$ cat config.mk
export PLATFORM = ihp-sg13g2
export DESIGN_NAME = lfsr_word_scheduler
export DESIGN_NICKNAME = d
export VERILOG_FILES = /design/src/rtl/lfsr_word_scheduler_pkg.sv /design/src/rtl/lfsr_word_scheduler_rr_arbiter.sv /design/src/rtl/lfsr_word_scheduler.sv
export SDC_FILE = /design/constraint.sdc
export NUM_CORES = 1
export LEC_CHECK = 0
export BUFFER_PORTS_ARGS = -buffer_cell sg13g2_buf_2
export CORE_MARGIN = 17
export CORE_UTILIZATION = 36
export DETAILED_ROUTE_END_ITERATION = 7
export PLACE_DENSITY = 0.58
export SLEW_MARGIN = 10
export SYNTH_ARGS = -nofsm -noshare
export SYNTH_HDL_FRONTEND = slang
export SYNTH_HIERARCHICAL = 1
export SYNTH_SLANG_ARGS = --single-unit
export TNS_END_PERCENT = 10
$ cat constraint.sdc
create_clock -name clock -period 1.25 [get_ports clock]
set_input_delay 0.1875 -clock clock [delete_from_list [all_inputs] [get_ports clock]]
set_output_delay 0.1875 -clock clock [all_outputs]
set_load 0.05 [all_outputs]
$ cat src/rtl/lfsr_word_scheduler_pkg.sv
// Shared definitions for the LFSR word scheduler: FSM encoding, seed
// sanitizing and the width helper used to size counters and indices.
package lfsr_word_scheduler_pkg;

    localparam logic [1:0] ST_IDLE = 2'd0;
    localparam logic [1:0] ST_LOAD = 2'd1;
    localparam logic [1:0] ST_RUN  = 2'd2;
    localparam logic [1:0] ST_DONE = 2'd3;

    localparam logic [3:0] SEED_DEFAULT = 4'b0001;

    function automatic int clog2(input int value);
        int r;
        int v;
        r = 0;
        v = value - 1;
        while (v > 0) begin
            r = r + 1;
            v = v >> 1;
        end
        return r;
    endfunction

    // An all-zero state locks the LFSR up, so it is never loaded.
    function automatic logic [3:0] sanitize_seed(input logic [3:0] s);
        return (s == 4'h0) ? SEED_DEFAULT : s;
    endfunction

endpackage

$ cat src/rtl/lfsr_word_scheduler_rr_arbiter.sv
// Combinational round-robin pick: first set request at or above the
// pointer, wrapping around, reported as one-hot plus index.
module rr_arbiter
    import lfsr_word_scheduler_pkg::*;
#(
    parameter int NREQ = 4,
    localparam int IDX_W = clog2(NREQ)
) (
    input  logic [NREQ-1:0]  req,
    input  logic [IDX_W-1:0] ptr,
    output logic [NREQ-1:0]  grant,
    output logic [IDX_W-1:0] grant_idx,
    output logic             grant_vld
);

    int cand;

    always_comb begin
        grant     = '0;
        grant_idx = '0;
        grant_vld = 1'b0;
        cand      = 0;
        for (int i = 0; i < NREQ; i++) begin
            cand = int'(ptr) + i;
            if (cand >= NREQ) begin
                cand = cand - NREQ;
            end
            if (!grant_vld && req[cand]) begin
                grant_vld   = 1'b1;
                grant_idx   = IDX_W'(cand);
                grant[cand] = 1'b1;
            end
        end
    end

endmodule

$ cat src/rtl/lfsr_word_scheduler.sv
// Shares one external 4-bit LFSR cell among NREQ requesters: arbitrates,
// seeds the cell, collects WORD_W serial bits and hands the word back.
module lfsr_word_scheduler
    import lfsr_word_scheduler_pkg::*;
#(
    parameter int NREQ   = 4,
    parameter int WORD_W = 8,
    localparam int IDX_W = clog2(NREQ)
) (
    input  logic                clock,
    input  logic                reset,
    input  logic [NREQ-1:0]     req,
    input  logic [4*NREQ-1:0]   seed,
    output logic [NREQ-1:0]     gnt,
    output logic                lfsr_load,
    output logic [3:0]          lfsr_seed,
    input  logic                lfsr_q,
    output logic [WORD_W-1:0]   word,
    output logic [IDX_W-1:0]    word_id,
    output logic                word_valid,
    input  logic                word_ready,
    output logic                busy
);

    localparam int CNT_W = clog2(WORD_W + 1);

    logic [1:0]        state;
    logic [IDX_W-1:0]  ptr;
    logic [IDX_W-1:0]  win_r;
    logic [3:0]        seed_r;
    logic [CNT_W-1:0]  cnt;
    logic [WORD_W-1:0] shreg;

    logic [NREQ-1:0]   arb_grant;
    logic [IDX_W-1:0]  arb_idx;
    logic              arb_vld;
    logic [3:0]        seed_pick;

    rr_arbiter #(
        .NREQ(NREQ)
    ) u_arb (
        .req       (req),
        .ptr       (ptr),
        .grant     (arb_grant),
        .grant_idx (arb_idx),
        .grant_vld (arb_vld)
    );

    always_comb begin
        seed_pick = '0;
        for (int i = 0; i < NREQ; i++) begin
            if (arb_grant[i]) begin
                seed_pick = seed_pick | seed[4*i +: 4];
            end
        end
    end

    always_ff @(posedge clock or negedge reset) begin
        if (!reset) begin
            state  <= ST_IDLE;
            ptr    <= '0;
            win_r  <= '0;
            seed_r <= '0;
            cnt    <= '0;
            shreg  <= '0;
        end else begin
            case (state)
                ST_IDLE: begin
                    if (arb_vld) begin
                        win_r  <= arb_idx;
                        seed_r <= sanitize_seed(seed_pick);
                        state  <= ST_LOAD;
                    end
                end
                ST_LOAD: begin
                    cnt   <= '0;
                    state <= ST_RUN;
                end
                ST_RUN: begin
                    // The cell advances on this same edge, so lfsr_q is the
                    // output of the state being replaced.
                    shreg <= (shreg << 1) | WORD_W'(lfsr_q);
                    cnt   <= cnt + CNT_W'(1);
                    if (cnt == CNT_W'(WORD_W - 1)) begin
                        state <= ST_DONE;
                    end
                end
                ST_DONE: begin
                    if (word_ready) begin
                        ptr   <= (win_r == IDX_W'(NREQ - 1)) ? '0 : win_r + IDX_W'(1);
                        state <= ST_IDLE;
                    end
                end
                default: state <= ST_IDLE;
            endcase
        end
    end

    always_comb begin
        gnt = '0;
        if (state == ST_LOAD) begin
            gnt[win_r] = 1'b1;
        end
    end

    assign lfsr_load  = (state == ST_LOAD);
    assign lfsr_seed  = seed_r;
    assign word       = shreg;
    assign word_id    = win_r;
    assign word_valid = (state == ST_DONE);
    assign busy       = (state != ST_IDLE);

endmodule

==> results.cfg, run 1 <==
[status]
status = finished, final reports clean

[detailed_routing]
firstDrtPassIters = 6
ant_nets = 0
routed-wl-metal4_microns = 65
wl_per_cell_microns = 23.7
avgViaCountPerCell = 5.92
wl_mm = 4.59
routed-wl-metal3_mm = 2.02
drc = 0
via_count = 1149
routedLengthmetal2_mm = 2.51
drtIter0Drc = 32

[logic_synthesis]
synth_xor_area_frac = 0.0130
synth_mux_area_frac = 0.106
yosysTopAreaCell = dfrbpq_1
synth_comb_area_leader = simple AND/OR/NAND/NOR gates
synth-simple-area-share = 0.193
yosys-top-cells-area = dfrbpq_1, mux2_1, nand2_1
syn-instance-count = 135
synth_ff_type = dfrbpq_1
netlist.area_leader.share = 0.482
synthTopCellsByCount = dfrbpq_1, nand2_1, mux2_1
seq_area_frac_synth = 0.482
syn-num-nets = 159
synth_compound_area_frac = 0.157
syn_area_per_cell_sq_um = 16.6
yosysWarnings = 4
syn_area_sq_um = 2240
yosysMostFrequentCell = dfrbpq_1
yosysUniqueCellTypes = 27
synth.ff_latch_count = 22

[pwr]
ir_drop_mv = 5.82
p_leak_nw = 208
comb_power_share = 0.430
internal_power_mw = 2.17
power_mw = 3.42
p_clk_frac = 0.089
p_sw_mw = 1.24
switching_share = 0.363
powerDensity_nw_per_um2 = 1230
pwr-share-seq = 0.481

[clock_tree]
postCtsHoldBufs = 0
clk_path_buf_depth = 2
path_clk_slew_ns = 0.04
htree_levels = 2
cts_sinks = 22
clk_latency_ns = 0.19
cts_tree = built
root_buffer = buf_4
cts_inserted_buffers = 5

[worst_setup_path]
cp-start-kind = register
crit_arrival_ns = 1.21
crit_buf_inv = 1
cpMaxStageDelayCell = dfrbpq_1
critical_path.endpoint_type = register
cp_top_family = simple AND/OR/NAND/NOR gates
crit_type = register to register
crit_chain = inv_1 -> o21ai_1 -> a21oi_2 -> a22oi_1 -> nand2_1 -> nor4_2 -> or3_1
cp_max_fo = 6
critPathRequiredTime_ns = 1.33
max_stage_delay_ns = 0.24

[finish]
multi_input_area_sq_um = 1050
drive_gt1_frac = 0.289
num_antenna_cells = 0
seq_area_sq_um = 1080
final.fill_count = 376
areaGrowthSynthToFinish_pct = 23.8
nets = 218

[floorplanning]
core_sq_um = 5910
die_h_microns = 113
tap_cells = 0
start_util = 0.378
die_width_microns = 113
die-area_sq_um = 12700
num_rows = 20
ios = 45

[sta]
drv_fanout = 0
finalHoldViolCount = 0
fin_tns_setup_ns = 0
min_period_ns = 1.14
fin_crit_sh = 0.911
slew_headroom = 0.908
tightest_slew_ns = 0.230
final_max_slew_viol_count = 0
hold_slack_ns = 0.151
rsz0062_at_grt = false
fmax_mhz = 878
setup-violations-final = 0
skew_ns = 0.00386

[job]
drv_cap = 0

[global_route]
grt_max_degree = 9
overflow = 0
grt_pass1_vias = 1150
grt_pass1_wl_mm = 7.32
grt_util_all_layers = 0.0519
antenna_found_initial = 0

[placed_design]
io_buffers = 44
gp_congestion = 0.564
dp_hpwl_mm = 3.63

[hold_path]
min_path_type = input port to register
-- worst paths after layout --
| check | to | cells past startpoint | slack (ns) | start |
|---|---|---|---|---|
| setup / recovery | lfsr_seed[0]$_DFFE_PN0P_ | 7 | 0.11 | ptr[0]$_DFFE_PN0P_ |
| hold / removal | state[1]$_DFFE_PN0P_ | 2 | 0.15 | word_ready |
| setup reg to reg | lfsr_seed[0]$_DFFE_PN0P_ | 7 | 0.11 | ptr[0]$_DFFE_PN0P_ |
| hold reg to reg | cnt[3]$_DFFE_PN0P_ | 2 | 0.30 | cnt[3]$_DFFE_PN0P_ |
| max in group asynchronous | word[4]$_DFFE_PN0P_ | 2 | 0.73 | reset |
| min in group asynchronous | cnt[0]$_DFFE_PN0P_ | 1 | 0.22 | reset |
-- through the flow --
stage | utilization | setup WS (ns) | instance area, sq um | cells
2_1_floorplan | - | 0.00666 | 2240 | 135
3_3_place_gp | 0.448 | 0.0502 | 2650 | 184
3_5_place_dp | 0.448 | 0.0341 | 2650 | 184
4_1_cts | 0.462 | 0.0358 | 2730 | 191
5_1_grt | 0.468 | 0.0187 | 2770 | 194
6_report | 0.468 | 0.111 | 2770 | 194
-- routing by layer --
metal	vias to the layer above	part of all wire	global-route usage
Metal1	612	-	-
Metal3	22	0.44	0.0794
Metal5	-	0	0
Metal2	515	0.55	0.135
Metal4	0	0.014	0
-- placed cells by master (no fill, tap or decap) --
cell type / n
buf_2: 46
dfrbpq_1: 21
nand2_1: 18
inv_1: 13
mux2_1: 13
a22oi_1: 11
o21ai_1: 10
buf_1: 10
a21oi_1: 7
nor2_1: 5
buf_4: 5
nand2b_1: 4
nor3_1: 4
nor2b_1: 4
and2_1: 3
a221oi_1: 3
nand3b_1: 2
nand3_1: 2
or2_1: 2
a21o_1: 2
nor2_2: 1
nand2_2: 1
nor4_2: 1
or3_1: 1
xor2_1: 1
xnor2_1: 1
nand4_1: 1
dfrbpq_2: 1
a21oi_2: 1
-- cell families (layout without fill, tap and decap cells) --
group / count (synthesis) / after routing
AOI/OAI and AO/OA: 34 / 34
xor gates and xnor gates: 2 / 2
buffers and inverters: 15 / 74
DFF: 22 / 22
muxes: 13 / 13
and+or+nand+nor: 49 / 49
-- flip-flops by register name, summed over array words and instances, names as in the netlist --
register and count:
word_id 2, lfsr_seed 4, cnt 4, ptr 2, word 8, state 2
-- power by group through the flow --
stage | sequential [mW] | combinational, mW | clock [mW]
final | 1.64 | 1.47 | 0.305
after global routing | 1.69 | 1.60 | 0.353
after CTS | 1.64 | 1.47 | 0.320
after floorplan | 1.95 | 0.785 | 0
after global placement | 1.64 | 1.45 | 0
after detailed placement | 1.65 | 1.46 | 0
-- repair_timing --
item                                    CTS  global route
setup buffers                             0             3
endpoints found under the setup margin    0             1
gates resized for setup                   0             2
-- final cells by class --
class	count	area share
Multi-Input combinational cell	98	0.381
Sequential cell	22	0.390
Clock buffer	5	0.0262
Clock inverter	2	0.00393
Timing Repair Buffer	56	0.177
Inverter	11	0.0216
No activity file was read; power rests on OpenSTA's default activity.
==> inputs of run 2 (changes only) <==
- CTS_BUF_LIST: default -> sg13g2_buf_16
==> run 2 against run 1 <==
Critical path depth is 1 higher. First-iteration DRC count rose by 47%. Die area is the same. Register-to-register slack lost 0.03 ns. Maximum frequency shrank 2.7%. Clock power grew to 2.6 times the previous value. Via count is 1.9% lower. Clock skew is 0.0035 ns lower. Non-clock buffer count unchanged. Critical endpoint unchanged. Highest routed layer unchanged.
==> results.cfg, run 2 (synthesis gave the netlist of run 1 again) <==
[floorplanning]
die_h_microns = 113
die_width_microns = 113
die-area_sq_um = 12700
ios = 45
tap_cells = 0
start_util = 0.378
core_sq_um = 5910
num_rows = 20

[pwr]
ir_drop_mv = 5.82
internal_power_mw = 2.61
comb_power_share = 0.375
p_sw_mw = 1.30
p_leak_nw = 204
switching_share = 0.332
powerDensity_nw_per_um2 = 1340
p_clk_frac = 0.205
power_mw = 3.91
pwr-share-seq = 0.420

[finish]
drive_gt1_frac = 0.284
seq_area_sq_um = 1080
final_common_cell = buf_2
final_cell_mix = buf_2, dfrbpq_1, nand2_1
multi_input_area_sq_um = 1050
fin_area_sq_um = 2920
final.fill_count = 364
nets = 218
num_antenna_cells = 0
largest_reg_flops = 8
areaGrowthSynthToFinish_pct = 30.6

[clock_tree]
clk_latency_ns = 0.13
cts_inserted_buffers = 5
htree_levels = 2
cts_sinks = 22
cts_tree = built
path_clk_slew_ns = 0.02
root_buffer = buf_16
clk_path_buf_depth = 2

[placed_design]
dp_hpwl_mm = 3.63
gp_congestion = 0.564
io_buffers = 44
dp_slack_ns = 0.0341
place_area_sq_um = 2650

[sta]
setup_slack_ns = 0.0797
final_max_slew_viol_count = 0
skew_ns = 0.000381
drv_fanout = 0
tightest_slew_ns = 0.221
slew_headroom = 0.912
finalHoldViolCount = 0
setup-violations-final = 0
min_period_ns = 1.17
hold_slack_ns = 0.210
fin_crit_sh = 0.936
fmax_mhz = 855

[hold_path]
hold_depth = 2
min_path_type = input port to register
hold_end = state[1]$_DFFE_PN0P_
min_from = word_ready

[detailed_routing]
avgViaCountPerCell = 5.81
wl_per_cell_microns = 23.6
ant_nets = 0
via_count = 1127
wl_mm = 4.57
drc = 0
drtIter0Drc = 47
firstDrtPassIters = 4

[global_route]
grt_pass1_wl_mm = 7.30
overflow = 0
grt_util_all_layers = 0.0516
grt_pass1_vias = 1162
grt_max_degree = 9
antenna_found_initial = 0

[worst_setup_path]
cp-start-kind = register
cp_max_fo = 8
rrSetupSlack_ns = 0.08
regToRegEndpoint = lfsr_seed[0]$_DFFE_PN0P_
ff2ff_path_depth = 8
crit_type = register to register
critPathRequiredTime_ns = 1.27
crit_arrival_ns = 1.19
rr_startpoint = ptr[1]$_DFFE_PN0P_
critical_path.endpoint_type = register

[job]
drv_cap = 0

[status]
status = finished, final reports clean
## run 2: power groups by stage
| stage | Sequential [mW] | Clock (mW) | Combinational, mW |
|---|---|---|---|
| after global routing | 1.69 | 0.845 | 1.60 |
| after floorplan | 1.95 | 0 | 0.785 |
| after global placement | 1.64 | 0 | 1.45 |
| final | 1.64 | 0.801 | 1.47 |
| after CTS | 1.65 | 0.816 | 1.47 |
| after detailed placement | 1.65 | 0 | 1.46 |
## run 2: how the worst max path moves through the flow
| stage | slack (ns) | startpoint | end | depth (start not counted) |
|---|---|---|---|---|
| 6_report | 0.08 | ptr[1]$_DFFE_PN0P_ | lfsr_seed[0]$_DFFE_PN0P_ | 8 |
| 5_1_grt | -0.01 | ptr[1]$_DFFE_PN0P_ | lfsr_seed[0]$_DFFE_PN0P_ | 8 |
| 3_5_place_dp | 0.03 | req[3] | lfsr_seed[0]$_DFFE_PN0P_ | 7 |
| 2_1_floorplan | 0.007 | state[1]$_DFFE_PN0P_ | gnt[2] | 5 |
| 4_1_cts | 0.04 | ptr[1]$_DFFE_PN0P_ | lfsr_seed[0]$_DFFE_PN0P_ | 7 |
| 3_3_place_gp | 0.05 | req[3] | lfsr_seed[0]$_DFFE_PN0P_ | 7 |
## run 2: layout make-up
cell class | instances | share of cell area
Multi-Input combinational cell | 98 | 0.361
Timing Repair Buffer | 56 | 0.168
Clock inverter | 2 | 0.00373
Inverter | 11 | 0.0205
Clock buffer | 5 | 0.0777
Sequential cell | 22 | 0.369
## run 2: routing by layer
metal	track usage	vias to the layer above	wire, microns
Metal1	-	611	-
Metal2	0.132	496	2500
Metal3	0.0806	20	2010
Metal4	0	0	64
Metal5	0	-	0
## run 2: timing repair
item	CTS	global route
gates resized for setup	0	1
setup buffers	0	3
hold buffers	0	0
setup endpoints to repair	0	1
endpoints found under the hold margin	0	0
## run 2: per-stage QoR
step	utilization	TNS, ns	cells
after floorplan	-	0	135
after global placement	0.448	0	184
after detailed placement	0.448	0	184
after CTS	0.488	0	191
after global routing	0.494	-0.0139	194
final	0.494	0	194
## run 2: critical path, stage by stage (launching register included)
cell	delay, ns
dfrbpq_1	0.24
buf_1	0.12
o21ai_1	0.05
nand2_1	0.05
a21oi_1	0.13
a22oi_1	0.11
nand2_1	0.11
nor4_2	0.14
or3_1	0.11
==> inputs of run 3 (changes only) <==
- CORE_MARGIN: 17 -> 35
- RECOVER_POWER: default -> 50
==> run 3 against run 2 <==
Global-route usage fell by 1.9 points. Register-to-register slack improved by 0.04 ns. Flip-flop and latch count did not move. Design area fell by 0.87%. Combinational power barely moved. Critical path depth did not move. Sequential share of layout area rose by 0.39 points. Power fell by 0.38%. Cell count fell by 0.52%. Clock-buffer cell count did not move. Worst hold slack barely moved. Largest power group unchanged.
==> results.cfg, run 3 (synthesis gave the netlist of run 1 again) <==
[floorplanning]
num_rows = 20
ios = 45
die_h_microns = 149
die_width_microns = 149
tap_cells = 0
start_util = 0.376
die-area_sq_um = 22100
core_sq_um = 5950

[clock_tree]
cts_inserted_buffers = 5
clk_path_buf_depth = 2
htree_levels = 2
path_clk_slew_ns = 0.02
clk_latency_ns = 0.13
postCtsHoldBufs = 0
cts_tree = built
root_buffer = buf_16
cts_sinks = 22

[detailed_routing]
wl_per_cell_microns = 27.4
via_count = 1124
avgViaCountPerCell = 5.82
drtIter0Drc = 70
ant_nets = 0
drc = 0
wl_mm = 5.29
firstDrtPassIters = 4

[finish]
num_antenna_cells = 0
fin_area_sq_um = 2890
multi_input_area_sq_um = 1050
final_common_cell = buf_2
seq_area_sq_um = 1080
areaGrowthSynthToFinish_pct = 29.5
largest_reg_flops = 8
final_cells = 193
final_cell_mix = buf_2, dfrbpq_1, buf_1
final.fill_count = 357
drive_gt1_frac = 0.233
nets = 217

[hold_path]
min_path_type = input port to register

[pwr]
powerDensity_nw_per_um2 = 1350
p_leak_nw = 209
ir_drop_mv = 6.93

[sta]
finalHoldViolCount = 0
skew_ns = 0.000915
rsz0062_at_grt = false
tightest_slew_ns = 0.234
drv_fanout = 0
fin_tns_setup_ns = 0
fmax_mhz = 884
fin_crit_sh = 0.905
setup-violations-final = 0
setup_slack_ns = 0.119
final_max_slew_viol_count = 0
min_period_ns = 1.13
slew_headroom = 0.907

[placed_design]
dp_hpwl_mm = 4.48
dp_slack_ns = 0.0169
place_area_sq_um = 2650
io_buffers = 44
gp_congestion = 0.594
dp.cells = 184

[global_route]
overflow = 0
antenna_found_initial = 0
grt_pass1_vias = 1123
grt_util_all_layers = 0.0323
grt_max_degree = 9
grt_pass1_wl_mm = 7.70

[worst_setup_path]
cp-start-kind = register
critical_path.endpoint_type = register
crit_arrival_ns = 1.15
crit_type = register to register
rrSetupSlack_ns = 0.12
critPathRequiredTime_ns = 1.27
cp_max_fo = 8

[job]
drv_cap = 0

[status]
status = finished, final reports clean
## run 3: cell count changes in the layout (fill, tap and decap cells not counted), sizes merged
cell	delta
buf	-1
## run 3: where the power goes
group | switching [mW] | internal, mW | total [mW]
combinational | 0.907 | 0.555 | 1.46
sequential | 0.198 | 1.44 | 1.63
clock | 0.213 | 0.586 | 0.800
## run 3: worst max-delay path, stage by stage (launching register included)
cell	delay, ns
dfrbpq_2	0.22
buf_1	0.11
o21ai_1	0.06
nand2_1	0.05
a21oi_1	0.12
a22oi_1	0.10
nand2_1	0.11
nor4_2	0.14
or3_1	0.11
## run 3: path summary, 6_finish.rpt
kind | from | to | depth (start not counted)
hold / removal | word_ready | state[1]$_DFFE_PN0P_ | 2
hold reg to reg | cnt[3]$_DFFE_PN0P_ | cnt[3]$_DFFE_PN0P_ | 2
setup reg to reg | ptr[1]$_DFFE_PN0P_ | lfsr_seed[0]$_DFFE_PN0P_ | 8
max in group asynchronous | reset | word[2]$_DFFE_PN0P_ | 2
min in group asynchronous | reset | cnt[0]$_DFFE_PN0P_ | 1
setup / recovery | ptr[1]$_DFFE_PN0P_ | lfsr_seed[0]$_DFFE_PN0P_ | 8
## run 3: per-layer routing
metal,wire [microns],share of wire,up-vias,track usage
Metal1,-,-,608,-
Metal2,2730,0.52,496,0.0769
Metal3,2470,0.47,20,0.0546
Metal4,84,0.016,0,0
Metal5,0,0,-,0
## run 3: area by class of cell
cell class | count | share of cell area
timing repair buffer | 55 | 0.160
clock buffer | 5 | 0.0784
sequential | 22 | 0.373
clock inverter | 2 | 0.00376
inverter | 11 | 0.0207
multi-input combinational | 98 | 0.364
## run 3: metrics by stage
step / hold slack (ns) / power, mW / util
after floorplan: 0.261 / 2.73 / -
after global placement: 0.294 / 3.12 / 0.445
after detailed placement: 0.302 / 3.15 / 0.445
after CTS: 0.205 / 3.97 / 0.485
after global routing: 0.210 / 4.09 / 0.486
final: 0.210 / 3.90 / 0.486
## run 3: timing repair
item | CTS | global route
gates resized for setup | 0 | 2
endpoints found under the setup margin | 0 | 1
setup buffers | 0 | 2
